### config.mk
export PLATFORM = asap7
export DESIGN_NAME = param_datapath_flat
export DESIGN_NICKNAME = d
export VERILOG_FILES = /design/src/rtl/param_datapath_if.sv /design/src/rtl/param_datapath.sv /design/src/flat_wrapper.sv
export SDC_FILE = /design/constraint.sdc
export NUM_CORES = 1
export LEC_CHECK = 0
export BUFFER_PORTS_ARGS = -buffer_cell BUFx2_ASAP7_75t_R
export CORE_MARGIN = 2.5
export CORE_UTILIZATION = 61
export CORNER = WC
export CTS_CLUSTER_DIAMETER = 30
export DETAILED_ROUTE_END_ITERATION = 16
export GPL_TIMING_DRIVEN = 1
export PLACE_DENSITY = 0.81
export SKIP_LAST_GASP = 1
export SLEW_MARGIN = 20
export SYNTH_ARGS = -nofsm -noshare
export SYNTH_HDL_FRONTEND = slang
export SYNTH_SLANG_ARGS = --single-unit
### constraint.sdc
# times in ps, capacitances in fF
create_clock -name clk -period 880 [get_ports clk]
set_clock_uncertainty 20 [all_clocks]
set_input_delay 44 -clock clk [delete_from_list [all_inputs] [get_ports clk]]
set_output_delay 44 -clock clk [all_outputs]
set_load 5 [all_outputs]
### src/rtl/param_datapath_if.sv
// Bus bundle for param_datapath: slice/write/read controls in, ALU result and flag out.
// Widths follow the same parameters as the datapath instance it connects to.
interface param_datapath_if #(
    parameter int IN_WIDTH     = 64,
    parameter int DATA_WIDTH   = 7,
    parameter int SLICE_STRIDE = 8,
    parameter int NREGS        = 16
);
    localparam int SEL_W = $clog2(IN_WIDTH / SLICE_STRIDE);
    localparam int AW    = $clog2(NREGS);

    logic [IN_WIDTH-1:0]   InPort;
    logic [SEL_W-1:0]      Sel;
    logic                  Wen;
    logic                  WSRC;
    logic [AW-1:0]         WA;
    logic [AW-1:0]         RAA;
    logic [AW-1:0]         RAB;
    logic [2:0]            Op;
    logic [DATA_WIDTH-1:0] OutPort;
    logic                  Flag;

    modport master (
        output InPort, Sel, Wen, WSRC, WA, RAA, RAB, Op,
        input  OutPort, Flag
    );

    modport slave (
        input  InPort, Sel, Wen, WSRC, WA, RAA, RAB, Op,
        output OutPort, Flag
    );
endinterface

### src/rtl/param_datapath.sv
// Slice loader + register file + 2-operand ALU; OutPort/Flag latency 0 (OUT_REG=0) or 1 (OUT_REG=1).
// No backpressure: one write and one ALU result every cycle.
module param_datapath #(
    parameter int IN_WIDTH     = 64,
    parameter int DATA_WIDTH   = 7,
    parameter int SLICE_STRIDE = 8,
    parameter int NREGS        = 16,
    parameter bit OUT_REG      = 1'b0
) (
    input  logic            clk,
    input  logic            rst,
    param_datapath_if.slave bus
);
    typedef logic [DATA_WIDTH-1:0] data_t;

    data_t                       regs [NREGS];
    data_t                       slice;
    data_t                       op_a;
    data_t                       op_b;
    data_t                       alu_res;
    data_t                       wdata;
    logic                        alu_flag;
    logic [DATA_WIDTH:0]         alu_wide;
    logic [IN_WIDTH+DATA_WIDTH-1:0] in_ext;

    // Zero padding above the bus makes slices that run past the top read as 0.
    assign in_ext = {{DATA_WIDTH{1'b0}}, bus.InPort};
    assign slice  = data_t'(in_ext >> (bus.Sel * SLICE_STRIDE));

    assign op_a  = regs[bus.RAA];
    assign op_b  = regs[bus.RAB];
    assign wdata = bus.WSRC ? alu_res : slice;

    always_comb begin
        alu_res  = '0;
        alu_flag = 1'b0;
        alu_wide = '0;
        unique case (bus.Op)
            3'd0: begin
                alu_wide = {1'b0, op_a} + {1'b0, op_b};
                alu_res  = alu_wide[DATA_WIDTH-1:0];
                alu_flag = alu_wide[DATA_WIDTH];
            end
            3'd1: begin
                alu_res  = op_a >> 1;
                alu_flag = op_a[0];
            end
            3'd2: begin
                // Extra MSB of the widened difference is the borrow (A < B).
                alu_wide = {1'b0, op_a} - {1'b0, op_b};
                alu_res  = alu_wide[DATA_WIDTH-1:0];
                alu_flag = alu_wide[DATA_WIDTH];
            end
            3'd3: alu_res = op_a & op_b;
            3'd4: alu_res = op_a;
            3'd5: alu_res = op_a | op_b;
            3'd6: alu_res = op_a ^ op_b;
            3'd7: alu_res = ~op_a;
        endcase
        if (bus.Op >= 3'd3) begin
            alu_flag = (alu_res == '0);
        end
    end

    // Reads see the pre-write contents; there is no write-to-read bypass.
    always_ff @(posedge clk or posedge rst) begin
        if (rst) begin
            for (int i = 0; i < NREGS; i++) begin
                regs[i] <= '0;
            end
        end else if (bus.Wen) begin
            regs[bus.WA] <= wdata;
        end
    end

    generate
        if (OUT_REG) begin : g_out_reg
            data_t out_q;
            logic  flag_q;

            always_ff @(posedge clk or posedge rst) begin
                if (rst) begin
                    out_q  <= '0;
                    flag_q <= 1'b0;
                end else begin
                    out_q  <= alu_res;
                    flag_q <= alu_flag;
                end
            end

            assign bus.OutPort = out_q;
            assign bus.Flag    = flag_q;
        end else begin : g_out_comb
            assign bus.OutPort = alu_res;
            assign bus.Flag    = alu_flag;
        end
    endgenerate
endmodule

### src/flat_wrapper.sv
// flat-port wrapper written by rule: the top's interface ports become plain ports
module param_datapath_flat 
#(
    parameter int IN_WIDTH     = 64,
    parameter int DATA_WIDTH   = 7,
    parameter int SLICE_STRIDE = 8,
    parameter int NREGS        = 16,
    parameter bit OUT_REG      = 1'b0
)
  (clk, rst, bus_InPort, bus_Sel, bus_Wen, bus_WSRC, bus_WA, bus_RAA, bus_RAB, bus_Op, bus_OutPort, bus_Flag);
  param_datapath_if #(.IN_WIDTH(IN_WIDTH), .DATA_WIDTH(DATA_WIDTH), .SLICE_STRIDE(SLICE_STRIDE), .NREGS(NREGS)) bus_i ();
  input  logic clk;
  input  logic rst;
  input wire logic [$bits(bus_i.InPort)-1:0] bus_InPort;
  input wire logic [$bits(bus_i.Sel)-1:0] bus_Sel;
  input wire logic [$bits(bus_i.Wen)-1:0] bus_Wen;
  input wire logic [$bits(bus_i.WSRC)-1:0] bus_WSRC;
  input wire logic [$bits(bus_i.WA)-1:0] bus_WA;
  input wire logic [$bits(bus_i.RAA)-1:0] bus_RAA;
  input wire logic [$bits(bus_i.RAB)-1:0] bus_RAB;
  input wire logic [$bits(bus_i.Op)-1:0] bus_Op;
  output wire logic [$bits(bus_i.OutPort)-1:0] bus_OutPort;
  output wire logic [$bits(bus_i.Flag)-1:0] bus_Flag;
  assign bus_i.InPort = bus_InPort;
  assign bus_i.Sel = bus_Sel;
  assign bus_i.Wen = bus_Wen;
  assign bus_i.WSRC = bus_WSRC;
  assign bus_i.WA = bus_WA;
  assign bus_i.RAA = bus_RAA;
  assign bus_i.RAB = bus_RAB;
  assign bus_i.Op = bus_Op;
  assign bus_OutPort = bus_i.OutPort;
  assign bus_Flag = bus_i.Flag;
  param_datapath #(.IN_WIDTH(IN_WIDTH), .DATA_WIDTH(DATA_WIDTH), .SLICE_STRIDE(SLICE_STRIDE), .NREGS(NREGS), .OUT_REG(OUT_REG)) u_core (.clk(clk), .rst(rst), .bus(bus_i));
endmodule
==> impl_results.md, run 1 <==
- Area grow syn2layout: 10.5%
- YS warnings: 1
- Clock Path Buffers: 2
- Layout Cells excl Fill: ~1.4k
- Grt M3 use: between 10% and 20%
- # rows: 56
- Die H: 20.4 um
- GRT Resource Usage Total: 10.1%
- Share of cells above drive strength 1: between 30% and 40%
- Worst-Margin Slew: about 240 ps
- Total CTS buffers: 9
- Post-Synthesis Cells: roughly 1.1k
- Largest register FFs: 112
- P per Cell Area: 3020 nW/um^2
- Port bufs: 85
- Worst Setup End Kind: primary output
- Leakage: between 1000 and 1500 nW
- CTS tree: built
- Largest registers: u_core.regs x112
- Drt pass-1 iters: 4
- Cell count after placement: 1399
- CP required: 816 ps
- CTS root buffer: BUFx4
- Critical path startpoint category: register
- Setup violations, final: 1
- Unrepaired setup endpoints after global routing: true
- Largest delay share family, worst path: simple AND/OR/NAND/NOR gates
- Largest net degree at the start of global routing: 64
- Failing checks: setup timing
- Yosys top cell area share: 29.4%
- Worst path most repeated cell: OR4x1
- Core box area: 232 um^2
- Hold Slack: 17.4 ps
- Total power: 0.481 mW
- CP Max Fanout: 3
- Clock sinks: 112
- Slowest stage cell, crit path: DFFASRHQNx1
- I/O pin count: 94
- Setup TNS: -12.2 ps
- Clock slew at reported path FFs: 53 ps
- Worst Hold Class: in -> reg
- Post-synth top cells: 154 x NAND2x1, 131 x AO21x1, 114 x AND2x2, 112 x DFFASRHQNx1, 88 x INVx1
- Bufs and invs on worst path: 2
- Flops & latches, synth: 112
- Reg-to-reg slack, setup: approximately 65 ps
- Global placement routability congestion: ~0.57
- Max Clk Rate: 1.12 GHz
- Synth Flop Type: DFFASRHQNx1
- Register area share after synthesis: 29.4%
- Max_cap viols: 0
- Peak VDD IR: 1.31 mV
- Nets: 1418
- Avg WL per Cell: roughly 2.5 um
- Syn avg cell area: 0.126 um^2
- Most used routing layer: M2
- Top cells by area, synth: DFFASRHQNx1 29%, NAND2x1 9.3%, AO21x1 7.9%, AND2x2 6.9%, OA211x2 6.8%
- Biggest register: u_core.regs
- H-tree depth: 3
- Width of the die: 20.4 um
- Final Hold Fails: 0
- Max-slew headroom at the worst pin: between 20 and 30%
- Remaining Overflow, GRT: 0
- Die area: 415 um^2
- Mean number of vias per cell: 8.07
- Routing usage on M2: between 20% and 30%
- Fill cells: 1261
- DRT iter0 DRCs: approximately 420
- DP Wirelength: 2670 um
- Status: complete, but fails checks
- Crit path cell chain: AND2x2 -> AO211x2 -> AO33x2 -> OR4x1 -> INVx2 -> FAx1 -> NAND2x1 -> OA211x2 -> OR4x1 -> OAI21x1 -> OA21x2 -> AND3x1 -> AO31x2 -> BUFx6f
- Vias: 11.7k
- Global-route wire length before repair: 5430 um
- Min cycle time layout: ~890 ps
- Design Area, Final: between 150 and 200 um^2
- DRC: 0
- Worst-Skew Late Latency: a little over 100 ps
- Worst EP arrival: about 830 ps
- Initial Util: slightly above 60%
- Slowest stage delay, CP: 118 ps
- FFs w/ async S/R, synth: 100%
- Final antenna-violating net count: 0
- Final WL: around 3600 um
- Period Utilization, post-route: 101%
- Final setup margin: -12.2 ps
- M4 GRT Util: 2.33%
- Synth cell types: 45
- Most frequent cell after synthesis: NAND2x1
- Antenna diodes: 0
- Post-place instance area: 154 um^2
- Syn Std Cell Area: 144 um^2
- Crit Path Class: reg -> out
- Vias in the first global route: 9946
- Final Max Tran Viols: 0
- Dominant cell type by area after synthesis: DFFASRHQNx1
[cell type report]
cell class	instances	area, um^2	area share (%)
sequential	112	42.5	26.6
inverter	91	4.14	2.60
timing repair buffer	150	11.9	7.48
clock inverter	7	1.06	0.668
tap	112	3.27	2.05
multi-input combinational	854	90.7	56.9
tie	112	4.90	3.07
clock buffer	9	0.919	0.576
[kinds of logic after synthesis]
kind of cell	count (synthesis)	share of synthesized area, %
flip-flops	112	29.4
other	1	0.0303
buffers and inverters	178	7.66
XOR/XNOR	2	0.222
AND/OR/NAND/NOR	411	25.5
AO/OA/AOI/OAI	436	36.6
adder cells (fa/ha/maj)	5	0.556
[per-layer routing]
metal / up-vias / part of all wire [%] / wire length [um]
M4: 70 / 15 / 540
M7: - / 0 / 0
M2: 6269 / 34 / 1210
M1: 4294 / - / -
M3: 1038 / 48 / 1710
M5: 0 / 2.7 / 97
M6: 0 / 0 / 0
[worst register-to-register path, delay by kind of cell, from the launching register on]
family          cells  stage delay, ps
compound gates     10             507
flops               1             118
simple gates        1              47
fa+ha+maj           1              46
buf+inv             1              46
[power breakdown]
| part | switching (mW) | internal, mW |
|---|---|---|
| Combinational | 0.109 | 0.123 |
| Sequential | 0.0333 | 0.154 |
| Clock | 0.0421 | 0.0184 |
| Total | 0.184 | 0.296 |
[timing repair]
item	4_1_cts	5_1_grt
setup buffers	10	16
gates resized for setup	7	4
pin swaps	4	5
hold buffers	2	2
hold endpoints to repair	62	11
endpoints found under the setup margin	2	2
[stage by stage]
| stage | util (%) | setup slack, ps |
|---|---|---|
| after floorplan | - | 78.4 |
| after global placement | 66.5 | 16.5 |
| after detailed placement | 66.5 | 14.2 |
| after CTS | 67.9 | -14.1 |
| after global routing | 68.8 | -35.1 |
| final | 68.8 | -12.2 |
[final timing paths]
path / startpoint / endpoint / cells after the start
worst max-delay path: u_core.regs[42] / bus_Flag / 14
worst min-delay path: bus_WA[2] / u_core.regs[62] / 4
worst max register to register: u_core.regs[15] / u_core.regs[93] / 13
worst min register to register: u_core.regs[97] / u_core.regs[97] / 1
max in group asynchronous: rst / u_core.regs[27] / 8
min in group asynchronous: rst / u_core.regs[84] / 6
[cells in the final DEF (no fill, tap or decap), types with 14 or more instances in the layout]
master         n
INVx1         85
AND3x1        27
OR3x1         41
BUFx2        130
OA211x2       84
OA21x2        74
AOI22x1       20
NAND2x1      153
AO21x1       130
AOI211x1      20
OAI21x1       14
AO211x2       27
NOR2x1        54
TIEHIx1      112
DFFASRHQNx1  112
AND2x2       114
Note: power is estimated with default switching activity, not from simulation.
==> run 2: changes to the inputs <==
--- a/config.mk
+++ b/config.mk
@@ -6,6 +6,7 @@
 export NUM_CORES = 1
 export LEC_CHECK = 0
 export BUFFER_PORTS_ARGS = -buffer_cell BUFx2_ASAP7_75t_R
+export CORE_ASPECT_RATIO = 1.25
 export CORE_MARGIN = 2.5
 export CORE_UTILIZATION = 61
 export CORNER = WC
==> run 2 against run 1 <==
Net effect: the flow still finishes with violations (setup timing); core utilization is 0.46 points higher; critical endpoint unchanged; critical path depth is 1 higher; die area is 0.23% higher; combinational power is 2% lower; clock power is 9.9% higher; sequential cell count stayed put; highest routed layer is now M7; sequential power hardly changed; worst hold slack better by 3.3 ps; sequential share of layout area is 0.19 points higher; design area is 0.70% lower.
==> impl_results.md, run 2 (same netlist as run 1, synthesis figures left out) <==
- Area grow syn2layout: 9.76%
- Global placement routability congestion: 0.585 (+2.6%)
- Clock sinks: 112 (unchanged)
- Worst-Skew Late Latency: 102 ps (about the same)
- GRT Resource Usage Total: 10.1% (+0.084 points)
- Final antenna-violating net count: 0 (unchanged)
- Vias: 11.5k (-1.3%)
- Max Clk Rate: 1.12 GHz (about the same)
- CTS tree: built
- Peak VDD IR: 1.32 mV (+0.76%)
- Largest register FFs: 112 (unchanged)
- Slowest stage cell, crit path: DFFASRHQNx1
- Total power: 0.482 mW (+0.23%)
- Die area: 416 um^2 (+0.23%)
- DRT iter0 DRCs: 298 (-30%)
- Global-route wire length before repair: 5370 um (-1.2%)
- Nets: 1409 (-0.63%)
- Share of cells above drive strength 1: 37.5% (-0.54 points)
- Width of the die: 18.8 um (-8.0%)
- DP Wirelength: 2700 um (+1.2%)
- Remaining Overflow, GRT: 0 (unchanged)
- Wire length on M2: 1080 um (-10%)
- Period Utilization, post-route: 101% (about the same)
- Post-place instance area: 154 um^2 (about the same)
- CP required: 816 ps (about the same)
- Final WL: 3560 um (-0.22%)
- Final Max Tran Viols: 0 (unchanged)
- Max_cap viols: 0 (unchanged)
- Drt pass-1 iters: 4 (unchanged)
- P per Cell Area: 3050 nW/um^2 (+0.94%)
- Slowest stage delay, CP: 112 ps (-6 ps)
- I/O pin count: 94 (unchanged)
- Status: complete, but fails checks
- M4 WL: 603 um (+12%)
- Min cycle time layout: 892 ps (-0.473 ps)
- H-tree depth: 3 (unchanged)
- Initial Util: 63.1% (+0.86 points)
- Worst path most repeated cell: AO21x1
- Mean number of vias per cell: 7.95 (-1.4%)
- Worst EP arrival: 828 ps (about the same)
- Max-slew headroom at the worst pin: 22.6% (-3.3 points)
- Biggest register: u_core.regs
- DRC: 0 (unchanged)
- Setup violations, final: 1 (unchanged)
- Leakage: 1430 nW (-1.3%)
- Failing checks: setup timing
- Core box area: 229 um^2 (-1.4%)
- Avg WL per Cell: 2.45 um (-0.36%)
- Clock Path Buffers: 2 (unchanged)
- M3 WL post-DR: 1780 um (+3.9%)
- Final setup margin: -11.7 ps (+0.473 ps)
- Unrepaired setup endpoints after global routing: true
- CP Max Fanout: 6 (+3)
- Design Area, Final: 158 um^2 (-0.70%)
- Hold Slack: 20.7 ps (+3.31 ps)
- Worst-Margin Slew: 248 ps (+10.6 ps)
- # rows: 62 (+11%)
- Clock slew at reported path FFs: 49 ps (-4 ps)
- Port bufs: 85 (unchanged)
- Final Hold Fails: 0 (unchanged)
- Total CTS buffers: 9 (unchanged)
- Die H: 22.2 um (+8.9%)
- Largest registers: u_core.regs x112
- Worst Setup End Kind: primary output
- Antenna diodes: 0 (unchanged)
- Crit path cell chain: AND2x2 -> AO211x2 -> AO32x1 -> OA22x2 -> INVx2 -> FAx1 -> OA21x2 -> AO21x1 -> OA211x2 -> AO221x1 -> AO21x1 -> NOR2x1 -> AND3x1 -> AO31x2 -> BUFx6f
- Worst Hold Class: in -> reg
- Finished Core Util: 69.2% (+0.46 points)
- Critical path startpoint category: register
- Most common cell after layout, fill and taps aside: NAND2x1
- Vias in the first global route: 9930 (-0.16%)
- Commonest cells after routing, fill and taps aside: 154 x NAND2x1, 132 x BUFx2, 130 x AO21x1
- Largest net degree at the start of global routing: 79 (+23%)
- Crit Path Class: reg -> out
- CTS root buffer: BUFx4
==> run 2: repair_timing <==
action,4_1_cts,5_1_grt
pin swaps,2,5
gates resized for setup,5,1
hold endpoints to repair,34,0
hold buffers,5,0
setup buffers,10,11
endpoints found under the setup margin,3,3
==> run 2: final cells by class <==
cell class | count | area, um^2
Clock buffer | 14 | 1.75
Sequential cell | 112 | 42.5
Clock inverter | 1 | 0.0875
Tap cell | 124 | 3.62
Fill cell | 1263 | 70.4
Multi-Input combinational cell | 854 | 90.7
Timing Repair Buffer | 141 | 10.7
Tie cell | 112 | 4.90
Inverter | 91 | 4.11
==> run 2: critical path: cells and delay by family, from the launching register on <==
family / cells / cell delay (ps)
DFF: 1 / 112
adders and majority gates: 1 / 52
buffers and inverters: 2 / 61
and+or+nand+nor: 3 / 107
AOI/OAI and AO/OA: 9 / 392
==> run 2: path summary, 6_finish.rpt <==
kind | start | endpoint | slack (ps) | cells past startpoint
min reg2reg | u_core.regs[34] | u_core.regs[34] | 63 | 1
max reg2reg | u_core.regs[85] | u_core.regs[93] | 67 | 14
max in group asynchronous | rst | u_core.regs[58] | 666 | 7
min | bus_WA[3] | u_core.regs[34] | 21 | 4
max | u_core.regs[57] | bus_Flag | -12 | 15
min in group asynchronous | rst | u_core.regs[51] | 29 | 6
==> run 2: through the flow <==
stage / instances / setup slack, ps / setup TNS, ps
after floorplan: 1256 / 78.4 / 0
after CTS: 1438 / -24.7 / -24.7
after global placement: 1408 / 15.1 / 0
final: 1449 / -11.7 / -11.7
after global routing: 1449 / -42.3 / -42.3
after detailed placement: 1408 / 10.6 / 0
==> run 2: power breakdown <==
part | internal (mW) | switching (mW) | total, mW
registers | 0.154 | 0.0329 | 0.187
logic | 0.121 | 0.107 | 0.229
clock network | 0.0292 | 0.0373 | 0.0666
total | 0.304 | 0.177 | 0.482
==> run 2: layer usage <==
layer / up-vias / part of all wire, % / track usage (%)
M1: 4275 / - / -
M2: 6218 / 30 / 21.5
M3: 954 / 50 / 21.2
M4: 71 / 17 / 4.34
M5: 2 / 2.3 / 2.12
M6: 2 / 0 / 0
M7: - / 0.084 / 0
==> run 3: changes to the inputs <==
--- a/config.mk
+++ b/config.mk
@@ -10,9 +10,9 @@
 export CORE_MARGIN = 2.5
 export CORE_UTILIZATION = 61
 export CORNER = WC
-export CTS_CLUSTER_DIAMETER = 30
 export DETAILED_ROUTE_END_ITERATION = 16
 export GPL_TIMING_DRIVEN = 1
+export MAX_ROUTING_LAYER = M5
 export PLACE_DENSITY = 0.81
 export SKIP_LAST_GASP = 1
 export SLEW_MARGIN = 20
==> run 3 against run 2 <==
Net effect: via count is 1.4% lower; sequential share of layout area hardly changed; the run still ends with setup timing unresolved; count of clock-buffer cells in the layout is 1 lower; power is 1.4% lower; sequential cell count stayed put; wire length is 0.48% higher; design area is 0.17% lower; register-to-register slack worse by 9.6 ps; worst hold slack better by 5.7 ps; global-route usage is 3.2 points higher; largest power group unchanged.
==> impl_results.md, run 3 (same netlist as run 1, synthesis figures left out) <==
- Antenna diodes: 0 (unchanged)
- Crit Path Class: reg -> out
- Most common cell after layout, fill and taps aside: NAND2x1
- Worst path most repeated cell: AO21x1
- Remaining Overflow, GRT: 0 (unchanged)
- Avg WL per Cell: 2.47 um (+0.83%)
- Largest register FFs: 112 (unchanged)
- Clock Path Buffers: 2 (unchanged)
- Reg2Reg Launch Point: u_core.regs[99]
- CTS root buffer: BUFx4
- CTS tree: built
- Worst R2R End: u_core.regs[37]
- Period Utilization, post-route: 102% (+0.40 points)
- Hold depth: 4 (unchanged)
- Min cycle time layout: 895 ps (+3.49 ps)
- Worst-Skew Late Latency: 101 ps (about the same)
- CP required: 816 ps (about the same)
- Global placement routability congestion: 0.642 (+9.7%)
- Slowest stage delay, CP: 115 ps (+2 ps)
- H-tree depth: 3 (unchanged)
- Status: complete, but fails checks
- Final Hold Fails: 0 (unchanged)
- Worst EP arrival: 831 ps (+3 ps)
- Clock sinks: 112 (unchanged)
- Finished Core Util: 69.1% (-0.12 points)
- Core box area: 229 um^2 (unchanged)
- Drt pass-1 iters: 4 (unchanged)
- Setup violations, final: 2 (+1)
- DP Wirelength: 2700 um (+0.12%)
- DRT iter0 DRCs: 306 (+2.7%)
- Worst Hold Class: in -> reg
- Bufs and invs on worst path: 2 (unchanged)
- Critical path startpoint category: register
- Largest delay share family, worst path: compound AO/OA/AOI/OAI gates
- Mean number of vias per cell: 7.86 (-1.1%)
- Commonest cells after routing, fill and taps aside: 153 x NAND2x1, 131 x AO21x1, 128 x BUFx2
- Die area: 416 um^2 (unchanged)
- Vias: 11.4k (-1.4%)
- Max_cap viols: 0 (unchanged)
- DRC: 0 (unchanged)
- Slowest stage cell, crit path: DFFASRHQNx1
- Fill cells: 1235 (-2.2%)
- P per Cell Area: 3010 nW/um^2 (-1.2%)
- Global-route wire length before repair: 5420 um (+0.93%)
- I/O pin count: 94 (unchanged)
- Max-slew headroom at the worst pin: 23.2% (+0.64 points)
- Layout Cells excl Fill: 1444 (-0.35%)
- Hold Slack: 26.4 ps (+5.67 ps)
- Final WL: 3570 um (+0.48%)
- Worst-Margin Slew: 246 ps (-2.05 ps)
- Clock slew at reported path FFs: 42 ps (-7 ps)
- Failing checks: setup timing
- Hold EP: u_core.regs[62]
- Worst Setup End Kind: primary output
- Final Max Tran Viols: 0 (unchanged)
- # rows: 62 (unchanged)
- Max Clk Rate: 1.12 GHz (-0.39%)
- Biggest register: u_core.regs
- Unrepaired setup endpoints after global routing: true
- Nets: 1406 (-0.21%)
- Area grow syn2layout: 9.56%
- Final antenna-violating net count: 0 (unchanged)
- Reg-to-reg slack, setup: 58 ps (-10 ps)
- Vias in the first global route: 10.1k (+1.9%)
- Peak VDD IR: 1.45 mV (+10%)
- Die H: 22.2 um (unchanged)
- Cells on worst reg2reg path: 14 (unchanged)
- Final setup margin: -15.2 ps (-3.49 ps)
- Cell count after placement: 1409 (+0.071%)
- Largest registers: u_core.regs x112
- Total CTS buffers: 9 (unchanged)
- Crit path cell chain: AND2x2 -> AO211x2 -> AO32x1 -> OA22x2 -> BUFx2 -> FAx1 -> AO221x1 -> AO21x1 -> AND5x1 -> AO21x1 -> AND3x1 -> AO31x2 -> BUFx6f
- Initial Util: 63.1% (unchanged)
- Setup TNS: -20.4 ps (-8.62 ps)
- CP Max Fanout: 6 (unchanged)
- Largest net degree at the start of global routing: 79 (unchanged)
- GRT Resource Usage Total: 13.3% (+3.2 points)
- Width of the die: 18.8 um (unchanged)
- Share of cells above drive strength 1: 37.3% (-0.24 points)
- Port bufs: 85 (unchanged)
- Hold_sp: bus_WA[2]
- Leakage: 1420 nW (-0.28%)
run 3: changes by cell type in the layout (fill, tap and decap cells not counted):
cell and delta:
AO21x1 +1, NAND2x2 +1, INVx4 -1, BUFx10 +1
AO21x2 -1, NAND2x1 -1, BUFx6f -1, BUFx2 -4
run 3: final cells by class:
type	instances	area, um^2	area share (%)
clock buffer	13	1.55	0.978
inverter	91	4.11	2.60
multi-input combinational	854	90.7	57.4
sequential	112	42.5	26.9
tap	124	3.62	2.29
tie	112	4.90	3.10
timing repair buffer	138	10.7	6.74
run 3: timing repair:
item | in CTS | in global routing
setup endpoints to repair | 3 | 4
hold endpoints to repair | 34 | 4
gates cloned | 0 | 0
resized for setup | 6 | 0
pin swaps | 2 | 2
setup buffers | 11 | 5
hold buffers | 3 | 1
run 3: worst max-delay path by stage:
stage / start / to / slack [ps] / cells past startpoint
5_1_grt: u_core.regs[56] / bus_Flag / -46 / 14
3_5_place_dp: bus_RAB[0] / bus_Flag / -16 / 14
3_3_place_gp: bus_RAB[0] / bus_Flag / -3 / 14
2_1_floorplan: u_core.regs[64] / u_core.regs[93] / 78 / 15
4_1_cts: u_core.regs[42] / bus_Flag / -26 / 14
6_report: u_core.regs[99] / bus_Flag / -15 / 13
run 3: metal layers:
layer	wire [um]	global-route usage [%]
M6	0	-
M4	598	4.91
M7	0	-
M3	1820	21.8
M2	1080	20.8
M5	80	2.10
run 3: metrics by stage:
stage / power, mW / area (um^2) / setup slack, ps
final: 0.476 / 158 / -15.2
after global placement: 0.406 / 154 / -3.43
after CTS: 0.471 / 157 / -25.8
after floorplan: 0.381 / 149 / 78.4
after detailed placement: 0.410 / 154 / -15.5
after global routing: 0.491 / 158 / -45.8
run 3: power by group:
part / total (mW) / switching [mW] / internal, mW / leakage [nW]
Sequential: 0.188 / 0.0334 / 0.154 / 293
Clock: 0.0603 / 0.0352 / 0.0250 / 26.6
Combinational: 0.228 / 0.107 / 0.120 / 1100
Total: 0.476 / 0.175 / 0.299 / 1420
run 3: worst reg2reg max path, delay by kind of cell (launching register included):
kind            cells  stage delay [ps]
compound gates     10              472
flops               1              115
buf+inv             2               84
fa+ha+maj           1               61
simple gates        1               46
